**config.mk**
```make
export PLATFORM = ihp-sg13g2
export DESIGN_NAME = fetch_unit
export DESIGN_NICKNAME = d
export VERILOG_FILES = /design/src/rtl/fetch_unit.sv
export SDC_FILE = /design/constraint.sdc
export NUM_CORES = 1
export LEC_CHECK = 0
export BUFFER_PORTS_ARGS = -buffer_cell sg13g2_buf_4
export CELL_PAD_IN_SITES_DETAIL_PLACEMENT = 0
export CELL_PAD_IN_SITES_GLOBAL_PLACEMENT = 1
export CORE_UTILIZATION = 41
export CTS_CLUSTER_DIAMETER = 40
export CTS_CLUSTER_SIZE = 8
export DETAILED_ROUTE_END_ITERATION = 8
export PLACE_DENSITY = 0.85
export RECOVER_POWER = 25
export SLEW_MARGIN = 20
export SYNTH_ARGS = -nofsm -noshare
export SYNTH_HDL_FRONTEND = slang
export SYNTH_SLANG_ARGS = --single-unit
```
**constraint.sdc**
```tcl
create_clock -name clk -period 1.26 [get_ports clk]
set_input_delay 0 -clock clk [delete_from_list [all_inputs] [get_ports clk]]
set_output_delay 0 -clock clk [all_outputs]
set_load 0.01 [all_outputs]
```
**src/rtl/fetch_unit.sv**
```systemverilog
// rtl/fetch_unit.sv - instruction fetch: request FSM with kill-on-redirect and a shift-register buffer
module fetch_unit #(
  parameter logic [31:0] RESET_PC = 32'h0000_0000,
  parameter int          DEPTH    = 2
) (
  input  logic        clk,
  input  logic        rst,
  input  logic [31:0] pc_in,
  input  logic        pc_load,
  output logic        imem_req,
  output logic [31:0] imem_addr,
  input  logic        imem_gnt,
  input  logic        imem_rvalid,
  input  logic [31:0] imem_rdata,
  output logic [31:0] instr,
  output logic [31:0] instr_pc,
  output logic        instr_valid,
  input  logic        instr_ready
);

  localparam int CW = $clog2(DEPTH + 1);
  localparam logic [CW-1:0] DEPTH_C = CW'(DEPTH);

  typedef enum logic [1:0] {IDLE, REQ, WAIT} state_t;

  state_t        state_q, state_d;
  logic [31:0]   fpc_q, fpc_d;
  logic [31:0]   addr_q, addr_d;
  logic          kill_q, kill_d;
  logic [CW-1:0] cnt_q, cnt_d, cnt_pop;
  logic [31:0]   ins_q [DEPTH];
  logic [31:0]   ins_d [DEPTH];
  logic [31:0]   pcs_q [DEPTH];
  logic [31:0]   pcs_d [DEPTH];

  logic [31:0] load_pc;
  logic        pop, push;
  logic        unused_pc_lsb;

  assign load_pc       = {pc_in[31:2], 2'b00};
  assign unused_pc_lsb = ^pc_in[1:0];

  assign instr_valid = (cnt_q != '0);
  assign instr       = ins_q[0];
  assign instr_pc    = pcs_q[0];
  assign imem_req    = (state_q == REQ);
  assign imem_addr   = addr_q;

  assign pop  = instr_valid && instr_ready;
  // A redirect in the response cycle discards that response as well.
  assign push = (state_q == WAIT) && imem_rvalid && !kill_q && !pc_load;

  always_comb begin
    state_d = state_q;
    fpc_d   = fpc_q;
    addr_d  = addr_q;
    kill_d  = kill_q;
    case (state_q)
      IDLE: begin
        if (pc_load) begin
          fpc_d   = load_pc;
          addr_d  = load_pc;
          state_d = REQ;
        end else if (cnt_q < DEPTH_C) begin
          addr_d  = fpc_q;
          state_d = REQ;
        end
      end
      REQ: begin
        if (imem_gnt) begin
          state_d = WAIT;
          if (!kill_q && !pc_load) fpc_d = fpc_q + 32'd4;
        end
        if (pc_load) begin
          fpc_d  = load_pc;
          kill_d = 1'b1;
        end
      end
      WAIT: begin
        if (pc_load) fpc_d = load_pc;
        if (imem_rvalid) begin
          state_d = IDLE;
          kill_d  = 1'b0;
        end else if (pc_load) begin
          kill_d = 1'b1;
        end
      end
      default: state_d = IDLE;
    endcase
  end

  // Entry 0 is always the head, so instr/instr_pc come straight from registers.
  always_comb begin
    ins_d   = ins_q;
    pcs_d   = pcs_q;
    cnt_pop = cnt_q - CW'(pop);
    if (pop) begin
      for (int i = 0; i < DEPTH - 1; i++) begin
        ins_d[i] = ins_q[i+1];
        pcs_d[i] = pcs_q[i+1];
      end
    end
    if (push) begin
      for (int i = 0; i < DEPTH; i++) begin
        if (cnt_pop == CW'(i)) begin
          ins_d[i] = imem_rdata;
          pcs_d[i] = addr_q;
        end
      end
    end
    cnt_d = pc_load ? '0 : cnt_pop + CW'(push);
  end

  always_ff @(posedge clk or negedge rst) begin
    if (!rst) begin
      state_q <= IDLE;
      fpc_q   <= RESET_PC;
      addr_q  <= RESET_PC;
      kill_q  <= 1'b0;
      cnt_q   <= '0;
      for (int i = 0; i < DEPTH; i++) begin
        ins_q[i] <= '0;
        pcs_q[i] <= '0;
      end
    end else begin
      state_q <= state_d;
      fpc_q   <= fpc_d;
      addr_q  <= addr_d;
      kill_q  <= kill_d;
      cnt_q   <= cnt_d;
      ins_q   <= ins_d;
      pcs_q   <= pcs_d;
    end
  end

endmodule

```
After elaboration in Yosys (flattened, before gate mapping). Cells that the tools add are included.

Word-level logic and storage cells: 64. Output and inout bits: 98. Bits of input ports: 70. Bits in registers: 197.

Equal/unequal tests: 9. Add/subtract/negate cells: 3. Order comparisons: 1. Reduce and logical (&&, ||, !) cells: 18. Mux-type cells: 24.

Operators by type and width (number): $mux W32 (12); $mux W64 (2); $pmux W32 S2 (1); $add A32 B3 Y32 const B (1); $mux W2 (5); $reduce_bool A2 Y1 (4); $ne A3 B2 Y1 const B (2); $pmux W2 S3 (1); $logic_and A1 B1 Y1 (5); $eq A2 B1 Y1 const B (2); $logic_not A2 Y1 (2); $ne A2 B1 Y1 const B (2); $reduce_and A2 Y1 (2); $reduce_and A4 Y1 (1); $ne A3 B3 Y1 const B (1); $reduce_and A3 Y1 (1); $add A2 B1 Y2 (1); $eq A2 B2 Y1 const B (1); $logic_not A1 Y1 (2); $lt A2 B2 Y1 const B (1); $mux W1 (2); $ne A2 B2 Y1 const B (1); $pmux W1 S2 (1); $reduce_or A2 Y1 (1); $sub A2 B1 Y2 (1).

Depth between registers and ports, before layout. Gate-level depths: netlist of the first run.

Depth after elaboration: 6. Mapped depth: 9. Depth with buffers taken out: 6.

Worst setup path before layout of the first run. OpenSTA, ideal clock, no wires.

Kind: flip-flop to flip-flop. From: reg fpc_q[2]. To: reg fpc_q[28]. Setup time: 138 ps. Buffers on the path: 2. Arrival time: 1213 ps. Stages on the path, launching flop included: 8. Clock period less this slack: 1351 ps. Path slack: -91 ps. Data required time: 1122 ps. Cells stage by stage: dfrbpq_1 buf_8 nand4_1 nor4_2 and4_1 buf_4 and4_1 a221oi_1.

Cells in the longest elaborated chain, start to end: 5.

Ends and longest elaborated chain: from (decl) (RTL line 27) `logic [31:0] fpc_q, fpc_d;`; from (signal assigned) (RTL line 127) `fpc_q <= fpc_d;`; $add A32 B3 Y32 (RTL line 72) `if (!kill_q && !pc_load) fpc_d = fpc_q + 32'd4;`; $mux W32 (RTL line 72); $mux W32 (RTL line 70) `if (imem_gnt) begin`; $mux W32 (RTL line 74) `if (pc_load) begin`; $pmux W32 S2 (RTL line 58) `case (state_q)`.

Every way passes these cells. The select of a mux whose other input is x is not followed. A chain may end at the register's enable or synchronous reset.

Worst setup path in the final report of the first run.
From: reg fpc_q[11]. To: reg fpc_q[26].

The elaborated chain is that of the path after synthesis.

==> results of run 1 <==
==> timing repair <==
action                                 4_1_cts  5_1_grt
resized for setup                            4       33
pin swaps                                    4       11
setup endpoints to repair                   11       54
hold buffers                                68        0
setup buffers                                0        5
endpoints found under the hold margin      133        0
==> through the flow <==
step,power [W],cells
4_1_cts,0.0228,1324
5_1_grt,0.0238,1328
3_5_place_dp,0.0170,1206
3_3_place_gp,0.0169,1206
6_report,0.0227,1328
2_1_floorplan,0.0143,1010
==> worst max-delay path: cells and delay by family, from the launching register on <==
family | cells | cell delay (ps)
flops | 1 | 180
buf+inv | 1 | 150
simple gates | 3 | 570
compound gates | 2 | 210
==> state kept, by name (all words and copies together), names as in the netlist, 2 cells and up <==
name	count
cnt_q	2
fpc_q	30
imem_addr	31
ins_q	32
instr	32
instr_pc	32
pcs_q	31
state_q	2
==> cell usage in the layout, fill, tap and decap left out, drive strengths merged, types with 18 or more instances in the layout <==
cell type      n
nand3         19
mux2          66
inv           18
dfrbpq       193
nor2          18
and2         101
a21oi        115
dlygate4sd3   68
o21ai        131
buf          388
nand2        118
==> power groups by stage <==
stage / sequential, W / clock, W / combinational [W]
finish: 0.0116 / 0.00568 / 0.00549
global route: 0.0117 / 0.00601 / 0.00603
CTS: 0.0116 / 0.00573 / 0.00549
detailed placement: 0.0117 / 0 / 0.00530
global placement: 0.0116 / 0 / 0.00522
floorplan: 0.0114 / 0 / 0.00291
==> cell type report <==
class                           instances  area, um2
Fill cell                            2145      18000
Sequential cell                       193       9450
Clock inverter                          1       5.44
Clock buffer                           49       1500
Timing Repair Buffer                  417       5290
Inverter                               17       92.5
Multi-Input combinational cell        651       6530
==> logic make-up after synthesis <==
group / after synthesis
and+or+nand+nor: 312
DFF: 193
muxes: 66
AOI/OAI and AO/OA: 273
buffers and inverters: 166
==> layer usage <==
metal   vias up  wire, um
Metal2     3651     19200
Metal3      137     17200
Metal4        2       713
Metal5        -         9
Metal1     4199         -
==> worst paths after layout <==
kind | cells past startpoint | to | startpoint
max in group asynchronous | 6 | ins_q[28] | rst
worst min register to register | 2 | instr_pc[0] | instr_pc[0]
worst min-delay path | 4 | instr[4] | imem_rdata[4]
worst max-delay path | 6 | fpc_q[26] | fpc_q[11]
worst max register to register | 6 | fpc_q[26] | fpc_q[11]
min in group asynchronous | 2 | imem_addr[28] | rst
==> results.ini, run 1 <==
[power_and_ir_drop]
p_sw_frac = 0.241
clkPwrFrac = 0.250
net-switching-power_w = 0.00549
ir_drop_v = 0.0480
p_int_w = 0.0173
pwr-share-seq = 0.509
p_per_area_nw_per_um2 = 994
leakagePower_nw = 1320
p_comb_frac = 0.241

[global_route]
grt_max_degree = 17
first_global_vias = 8438
metal4_usage = 0.00168
busiest_layer = Metal2
grt_antenna_before_repair = 0
grt_pass1_wl_um = 57700
grtUsageTotal = 0.0856
grt_overflow = 0
use_metal2 = 0.207
grtUsagemetal3 = 0.141

[synthesis]
ys_types = 27
synthSimpleGateAreaFrac = 0.158
synth_comb_area_leader = simple AND/OR/NAND/NOR gates
synth.area.mux_share = 0.0699
synth.avg_cell_area_um2 = 17.0
synth_top_area_share = 0.552
yosysWarningCount = 1
synth.top_cells.by_area = dfrbpq_1 (55%), mux2_1 (7.0%), o21ai_1 (6.9%)
synth_top_cells_by_count = dfrbpq_1 (193), buf_1 (135), o21ai_1 (131)
yosys.area.top_type = dfrbpq_1
synth_seq_area_share = 0.552
ys.flop_type = dfrbpq_1
yosys.area_share.xor_xnor = 0
syn_inst = 1010
ys_ff_latch = 193
synth_compound_area_frac = 0.149
syn_nets = 1080
synth.most_common_cell = dfrbpq_1
syn_area_um2 = 17100

[placed_design]
gp_congestion = 0.507
place_hpwl_um = 28200
dpl_cell_area_um2 = 20100
dpl_worst_slack_ps = -86.2
port-buffer-count = 165

[floorplanning]
fp.dieW_um = 239
die_area_um2 = 57400
core.rowCount = 53
ios = 168
floorplan.initialDensity = 0.419
core_area_um2 = 40900
die_h_um = 239
n_tap_cell = 0

[drt]
routed_via_density = 6.02
ant_nets = 0
drc_errors = 0
wl_per_cell_um = 27.9
drt_wl_total_um = 37100
first_pass_iters = 4
drtIter0Drc = 451
vias = 7989

[sta]
fin_hold_ws_ps = 169
finalCritPeriodShare = 1.00
setup_violations = 1
slew_headroom = 0.902
fmax_ghz = 0.793
hold_viol_final = 0
drv_fanout = 1
drv_slew = 0
worst_pin_slew_ps = 245
grt_setup_unrepaired = yes
skew_ps = 8.40
period_minus_slack_ps = 1260
setup_ws_ps = -1.13
setup_tns_ps = -1.13

[final_layout]
drive_gt1_frac = 0.211
final_area_um2 = 22900
areaGrowthSynthToFinish_pct = 33.5
diodes = 0
nNetsFinal = 1399
final_util = 0.560

[worst_setup_path]
worst_path_max_delay_cell = and4_2
crit_fanout = 7
critPathKind = reg -> reg
reg2reg_slack_ps = -1
worstPathArrival_ps = 1490
path_cells = nand4_1 > nor4_2 > buf_4 > and4_2 > o21ai_1 > a221oi_1
worstSetupStartpointType = flip-flop
worst_path_largest_cell_delay_ps = 220
crit_path_end_kind = flip-flop
required_ps = 1490

[clock_network]
clockRootBuffer = buf_8
clkTransAtPathRegs_ps = 30
clk_latency_ps = 370
cts.sinks = 193
numCtsBuffers = 49
h-tree-depth = 5
clock_path_buffers = 3
cts_tree = done

[run]
maxCapViolCount = 0

[run_status]
status = finished with violations
violations = max-fanout violations, negative setup slack

[worst_hold_path]
min_path_type = in -> reg

Power figures use the tool's default switching activity.
==> run 2: changes to the inputs <==
--- a/config.mk
+++ b/config.mk
@@ -5,13 +5,13 @@
 export SDC_FILE = /design/constraint.sdc
 export NUM_CORES = 1
 export LEC_CHECK = 0
-export BUFFER_PORTS_ARGS = -buffer_cell sg13g2_buf_4
 export CELL_PAD_IN_SITES_DETAIL_PLACEMENT = 0
 export CELL_PAD_IN_SITES_GLOBAL_PLACEMENT = 1
-export CORE_UTILIZATION = 41
+export CORE_UTILIZATION = 45
 export CTS_CLUSTER_DIAMETER = 40
 export CTS_CLUSTER_SIZE = 8
 export DETAILED_ROUTE_END_ITERATION = 8
+export DONT_BUFFER_PORTS = 1
 export PLACE_DENSITY = 0.85
 export RECOVER_POWER = 25
 export SLEW_MARGIN = 20
==> run 2 against run 1 <==
  * The run ends with negative hold slack, max-fanout violations, negative setup slack unresolved
  * Setup slack worse by 12 ps
  * Flip-flop and latch count stayed put
  * Register-to-register slack hardly changed
  * Non-clock buffer count is 160 lower
  * Die area is 7.6% lower
  * Final area is 9.3% lower
  * Critical path depth is 1 higher
  * Combinational power is 34% lower
  * Sequential power is 3% higher
  * First-iteration DRC count is 11% lower
  * Via count is 5.5% lower
  * Critical path type unchanged
  * Largest power group unchanged
  * Highest routed layer unchanged
==> results.ini, run 2 (same netlist as run 1, synthesis figures left out) <==
[run_status]
status = finished with violations
violations = negative hold slack, max-fanout violations, negative setup slack

[clock_network]
clockRootBuffer = buf_8
cts.sinks = 193  ; unchanged
cts_tree = done
clkTransAtPathRegs_ps = 30  ; about the same
numCtsBuffers = 49  ; unchanged
h-tree-depth = 5  ; unchanged
clk_latency_ps = 370  ; about the same
clock_path_buffers = 3  ; unchanged

[global_route]
first_global_vias = 7699  ; -8.8%
grt_max_degree = 194  ; +177
grt_pass1_wl_um = 53300  ; -7.6%
grt_overflow = 0  ; unchanged
grt_antenna_before_repair = 0  ; unchanged
grtUsageTotal = 0.0860  ; +0.000382

[worst_setup_path]
worst_path_max_delay_cell = and4_2
worstPathArrival_ps = 1510  ; +20 ps
cp_common_cell = buf_2
crit_fanout = 7  ; unchanged
worstSetupStartpointType = flip-flop
critPathKind = reg -> reg
crit_path_end_kind = flip-flop
worst_path_largest_cell_delay_ps = 230  ; about the same
cpLargestDelayFamily = simple AND/OR/NAND/NOR gates
reg2reg_slack_ps = -10  ; about the same
required_ps = 1500  ; about the same
worst-path-buf-inv = 2  ; +1
path_cells = nand4_1 > buf_2 > nor4_2 > buf_2 > and4_2 > and4_1 > a221oi_1

[power_and_ir_drop]
power_w = 0.0213  ; -6.5%
leakagePower_nw = 1210  ; -8.4%
pwr-share-seq = 0.565  ; +0.056
p_comb_frac = 0.172  ; -0.069
p_int_w = 0.0161  ; -6.4%
p_per_area_nw_per_um2 = 1020  ; +3.0%
ir_drop_v = 0.0150  ; -69%
clkPwrFrac = 0.264  ; +0.014
net-switching-power_w = 0.00512  ; -6.8%
p_sw_frac = 0.241  ; -0.000810

[sta]
drv_fanout = 4  ; +3
period_minus_slack_ps = 1270  ; +11.6 ps
drv_slew = 0  ; unchanged
fmax_ghz = 0.786  ; -0.91%
worst_pin_slew_ps = 657  ; +413 ps
grt_setup_unrepaired = yes
setup_violations = 3  ; +2
finalCritPeriodShare = 1.01  ; +0.00921
setup_ws_ps = -12.7  ; -11.6 ps
slew_headroom = 0.738  ; -0.165
fin_hold_ws_ps = -209  ; -378 ps
hold_viol_final = 129  ; +129
skew_ps = 7.91  ; -0.485 ps

[final_layout]
drive_gt1_frac = 0.114  ; -0.0970
areaGrowthSynthToFinish_pct = 21.1
final_common_cell = dfrbpq_1
stdcell_count = 1168  ; -12%
diodes = 0  ; unchanged
nNetsFinal = 1239  ; -11%
final_area_um2 = 20800  ; -9.3%
final_cell_mix = dfrbpq_1 (190), o21ai_1 (131), nand2_1 (117)

[worst_hold_path]
min_path_type = in -> async

[floorplanning]
core_area_um2 = 37600  ; -8.1%
core.rowCount = 51  ; -3.8%
die_area_um2 = 53000  ; -7.6%
floorplan.initialDensity = 0.456  ; +0.0369
ios = 168  ; unchanged
n_tap_cell = 0  ; unchanged
die_h_um = 230  ; -3.9%
fp.dieW_um = 230  ; -3.9%

[placed_design]
place_hpwl_um = 24800  ; -12%
dpl_worst_slack_ps = -91.3  ; -5.15 ps
port-buffer-count = 0  ; -100%
dpl_cell_area_um2 = 17300  ; -14%
dp_cells = 1008  ; -16%
gp_congestion = 0.490  ; -3.2%

[drt]
wl_per_cell_um = 30.6  ; +9.5%
vias = 7546  ; -5.5%
wl_metal3_um = 16300  ; -4.9%
drc_errors = 0  ; unchanged
routed_via_density = 6.46  ; +7.4%
drt_wl_total_um = 35700  ; -3.7%
ant_nets = 0  ; unchanged
drtIter0Drc = 402  ; -11%
detail_route.wirelength.metal2_um = 18800  ; -2.1%
dr_wl_metal4_um = 573  ; -20%
first_pass_iters = 4  ; unchanged

[run]
maxCapViolCount = 0  ; unchanged

run 2: cell types whose count changed in the layout (fill, tap and decap cells not counted), sizes merged:
cell         previous run  this run
dlygate4sd3            68        99
buf                   388       207
dlygate4sd2            10         0
run 2: final timing paths:
path | start | to | depth (start not counted)
setup reg to reg | fpc_q[4] | fpc_q[28] | 7
hold reg to reg | fpc_q[30] | fpc_q[30] | 2
min in group clk | instr_ready | instr[8] | 4
max in group asynchronous | rst | instr_pc[21] | 1
hold / removal | rst | fpc_q[31] | 0
setup / recovery | fpc_q[4] | fpc_q[28] | 7
run 2: power groups by stage:
stage                     Combinational [W]  Sequential (W)  Clock [W]
final                               0.00365          0.0120    0.00560
after CTS                           0.00348          0.0121    0.00568
after detailed placement            0.00323          0.0121          0
after global routing                0.00409          0.0122    0.00594
after floorplan                     0.00291          0.0114          0
after global placement              0.00316          0.0121          0
run 2: metrics by stage:
| step | setup TNS, ps | hold slack [ps] | util |
|---|---|---|---|
| after floorplan | -298 | 81.9 | - |
| after global placement | -5.32 | 87.4 | 0.462 |
| after detailed placement | -396 | 94.9 | 0.462 |
| after CTS | -18.2 | -196 | 0.541 |
| after global routing | -703 | 16.1 | 0.553 |
| final | -19.7 | -209 | 0.553 |
run 2: cell type report:
cell class,count,area [um2]
multi-input cells,651,6540
flip-flops and latches,193,9460
clock inverters,1,5.44
fillers,1997,16800
clock buffers,49,1500
repair buffers,257,3160
inverters,17,94.3
run 2: what timing repair did:
action                                  CTS  global route
hold endpoints to repair                220            15
gates resized for setup                   6            36
pin swaps                                 6            12
setup buffers                             1             7
cloned                                    0             0
hold buffers                             89            10
endpoints found under the setup margin   11           107
run 2: per-layer routing:
metal / track usage / share of wire / vias to the layer above
Metal1: - / - / 3867
Metal2: 0.209 / 0.53 / 3552
Metal3: 0.141 / 0.46 / 125
Metal4: 0.00116 / 0.016 / 2
Metal5: 0 / 0.00036 / -
==> run 3: changes to the inputs <==
--- a/config.mk
+++ b/config.mk
@@ -12,7 +12,7 @@
 export CTS_CLUSTER_SIZE = 8
 export DETAILED_ROUTE_END_ITERATION = 8
 export DONT_BUFFER_PORTS = 1
-export PLACE_DENSITY = 0.85
+export PLACE_DENSITY = 0.82
 export RECOVER_POWER = 25
 export SLEW_MARGIN = 20
 export SYNTH_ARGS = -nofsm -noshare
==> constraint.sdc (replaced) <==
create_clock -name clk -period 1.25 [get_ports clk]
set_input_delay 0 -clock clk [delete_from_list [all_inputs] [get_ports clk]]
set_output_delay 0 -clock clk [all_outputs]
set_load 0.01 [all_outputs]
==> run 3 against run 2 <==
  * The run still ends with negative hold slack, max-fanout violations, negative setup slack unresolved
  * Critical path type unchanged
  * Setup slack better by 12 ps
  * Global-route usage rose by 0.17 points
  * Combinational power about the same
  * Power is 0.96% higher
  * Via count decreased by 2.0%
  * First-iteration DRC count grew 7.0%
  * Register-to-register slack about the same
  * Hold slack worse by 0.51 ps
  * Routed wire length is 0.27% lower
  * Maximum frequency rose by 1.7%
  * Count of clock-buffer cells in the layout unchanged
  * Clock skew grew 0.71 ps
==> results.ini, run 3 (same netlist as run 1, synthesis figures left out) <==
[run_status]
status = finished with violations
violations = negative hold slack, max-fanout violations, negative setup slack

[final_layout]
final_cell_mix = dfrbpq_1 (189), o21ai_1 (131), nand2_1 (116)
nNetsFinal = 1233  ; -0.48%
areaGrowthSynthToFinish_pct = 20.7
diodes = 0  ; unchanged
drive_gt1_frac = 0.113  ; -0.00113
final_common_cell = dfrbpq_1

[sta]
skew_ps = 8.62  ; +0.708 ps
slew_headroom = 0.892  ; +0.155
hold_viol_final = 149  ; +16%
setup_violations = 1  ; -2
period_minus_slack_ps = 1250  ; -21.7 ps
fin_hold_ws_ps = -209  ; -0.506 ps
finalCritPeriodShare = 1.00  ; -0.00926
fmax_ghz = 0.799  ; +1.7%
grt_setup_unrepaired = yes
setup_ws_ps = -1.07  ; +11.7 ps
worst_pin_slew_ps = 270  ; -388 ps
drv_fanout = 2  ; -2
drv_slew = 0  ; unchanged

[worst_setup_path]
worstPathArrival_ps = 1490  ; -20 ps
critPathKind = reg -> reg
endpoint = fpc_q[28]
reg2reg_to = fpc_q[28]
crit_path_end_kind = flip-flop
rr_worst_depth = 6  ; -1
crit_fanout = 7  ; unchanged
reg2reg_slack_ps = -1  ; about the same
required_ps = 1490  ; about the same
worstSetupStartpointType = flip-flop
reg2reg_from = fpc_q[5]
crit_start = fpc_q[5]

[power_and_ir_drop]
p_comb_frac = 0.171  ; about the same
net-switching-power_w = 0.00519  ; +1.4%
ir_drop_v = 0.0175  ; +17%
clkPwrFrac = 0.265  ; about the same
p_int_w = 0.0163  ; +0.82%
pwr-share-seq = 0.564  ; about the same
leakagePower_nw = 1210  ; about the same
p_sw_frac = 0.242  ; +0.00103
p_per_area_nw_per_um2 = 1040  ; +1.2%

[drt]
wl_per_cell_um = 30.7  ; +0.25%
routed_via_density = 6.36  ; -1.5%
drc_errors = 0  ; unchanged
ant_nets = 0  ; unchanged
drtIter0Drc = 430  ; +7.0%
drt_wl_total_um = 35600  ; -0.27%
first_pass_iters = 4  ; unchanged
vias = 7396  ; -2.0%

[floorplanning]
core_area_um2 = 37600  ; unchanged
die_h_um = 230  ; unchanged
core.rowCount = 51  ; unchanged
fp.dieW_um = 230  ; unchanged
n_tap_cell = 0  ; unchanged
floorplan.initialDensity = 0.456  ; unchanged
ios = 168  ; unchanged
die_area_um2 = 53000  ; unchanged

[global_route]
grtUsageTotal = 0.0877  ; +0.00172
grt_pass1_wl_um = 54000  ; +1.3%
grt_max_degree = 194  ; unchanged
first_global_vias = 7653  ; -0.60%
grt_overflow = 0  ; unchanged
grt_antenna_before_repair = 0  ; unchanged

[worst_hold_path]
min_path_type = in -> async

[placed_design]
port-buffer-count = 0  ; unchanged
dpl_worst_slack_ps = -71.5  ; +19.8 ps
gp_congestion = 0.489  ; -0.18%
place_hpwl_um = 24700  ; about the same

[clock_network]
clock_path_buffers = 3  ; unchanged
clkTransAtPathRegs_ps = 30  ; about the same
cts.sinks = 193  ; unchanged
clockRootBuffer = buf_8
clk_latency_ps = 370  ; about the same
h-tree-depth = 5  ; unchanged
cts_tree = done
numCtsBuffers = 49  ; unchanged

[run]
maxCapViolCount = 0  ; unchanged

## run 3: timing repair
action | 4_1_cts | 5_1_grt
setup buffers | 2 | 7
pin swaps | 6 | 14
hold buffers | 89 | 3
endpoints found under the setup margin | 9 | 137
gates resized for setup | 5 | 37
cloned | 0 | 0
endpoints found under the hold margin | 222 | 44
## run 3: cell type report
class / instances / area [um2]
timing repair buffer: 251 / 3100
clock buffer: 49 / 1500
clock inverter: 1 / 5.44
sequential: 193 / 9460
fill: 2006 / 16900
inverter: 17 / 92.5
multi-input combinational: 651 / 6540
## run 3: critical path, stage by stage, from the launching register on
cell and delay (ps):
dfrbpq_1 180, nand4_1 170, nor4_2 180, buf_4 150, and4_2 220, and4_1 160
a221oi_1 70
## run 3: worst min path at each step
stage	from	end	slack, ps
after floorplan	imem_gnt	state_q[0]	80
after global placement	imem_gnt	state_q[0]	90
after detailed placement	imem_gnt	state_q[0]	90
after CTS	rst	fpc_q[22]	-150
after global routing	rst	fpc_q[30]	-170
final	rst	fpc_q[30]	-210
## run 3: stage by stage
step | std cells | setup TNS (ps) | power, W | utilization | cell area (um2)
6_report | 1162 | -1.07 | 0.0215 | 0.551 | 20700
5_1_grt | 1162 | -955 | 0.0224 | 0.551 | 20700
4_1_cts | 1151 | -142 | 0.0214 | 0.542 | 20400
3_3_place_gp | 1010 | -77.0 | 0.0154 | 0.463 | 17400
3_5_place_dp | 1010 | -448 | 0.0155 | 0.463 | 17400
2_1_floorplan | 1010 | -370 | 0.0144 | - | 17200
## run 3: power groups by stage
stage | sequential [W] | combinational, W | clock, W
after global placement | 0.0122 | 0.00319 | 0
after detailed placement | 0.0122 | 0.00324 | 0
after global routing | 0.0123 | 0.00411 | 0.00601
after CTS | 0.0121 | 0.00352 | 0.00575
final | 0.0121 | 0.00367 | 0.00569
after floorplan | 0.0115 | 0.00293 | 0
## run 3: routing by layer
layer	share of wire	vias up	routed length (um)	track usage
Metal5	0	-	0	0
Metal4	0.014	0	482	0
Metal3	0.46	101	16400	0.142
Metal2	0.53	3439	18800	0.216
Metal1	-	3856	-	-
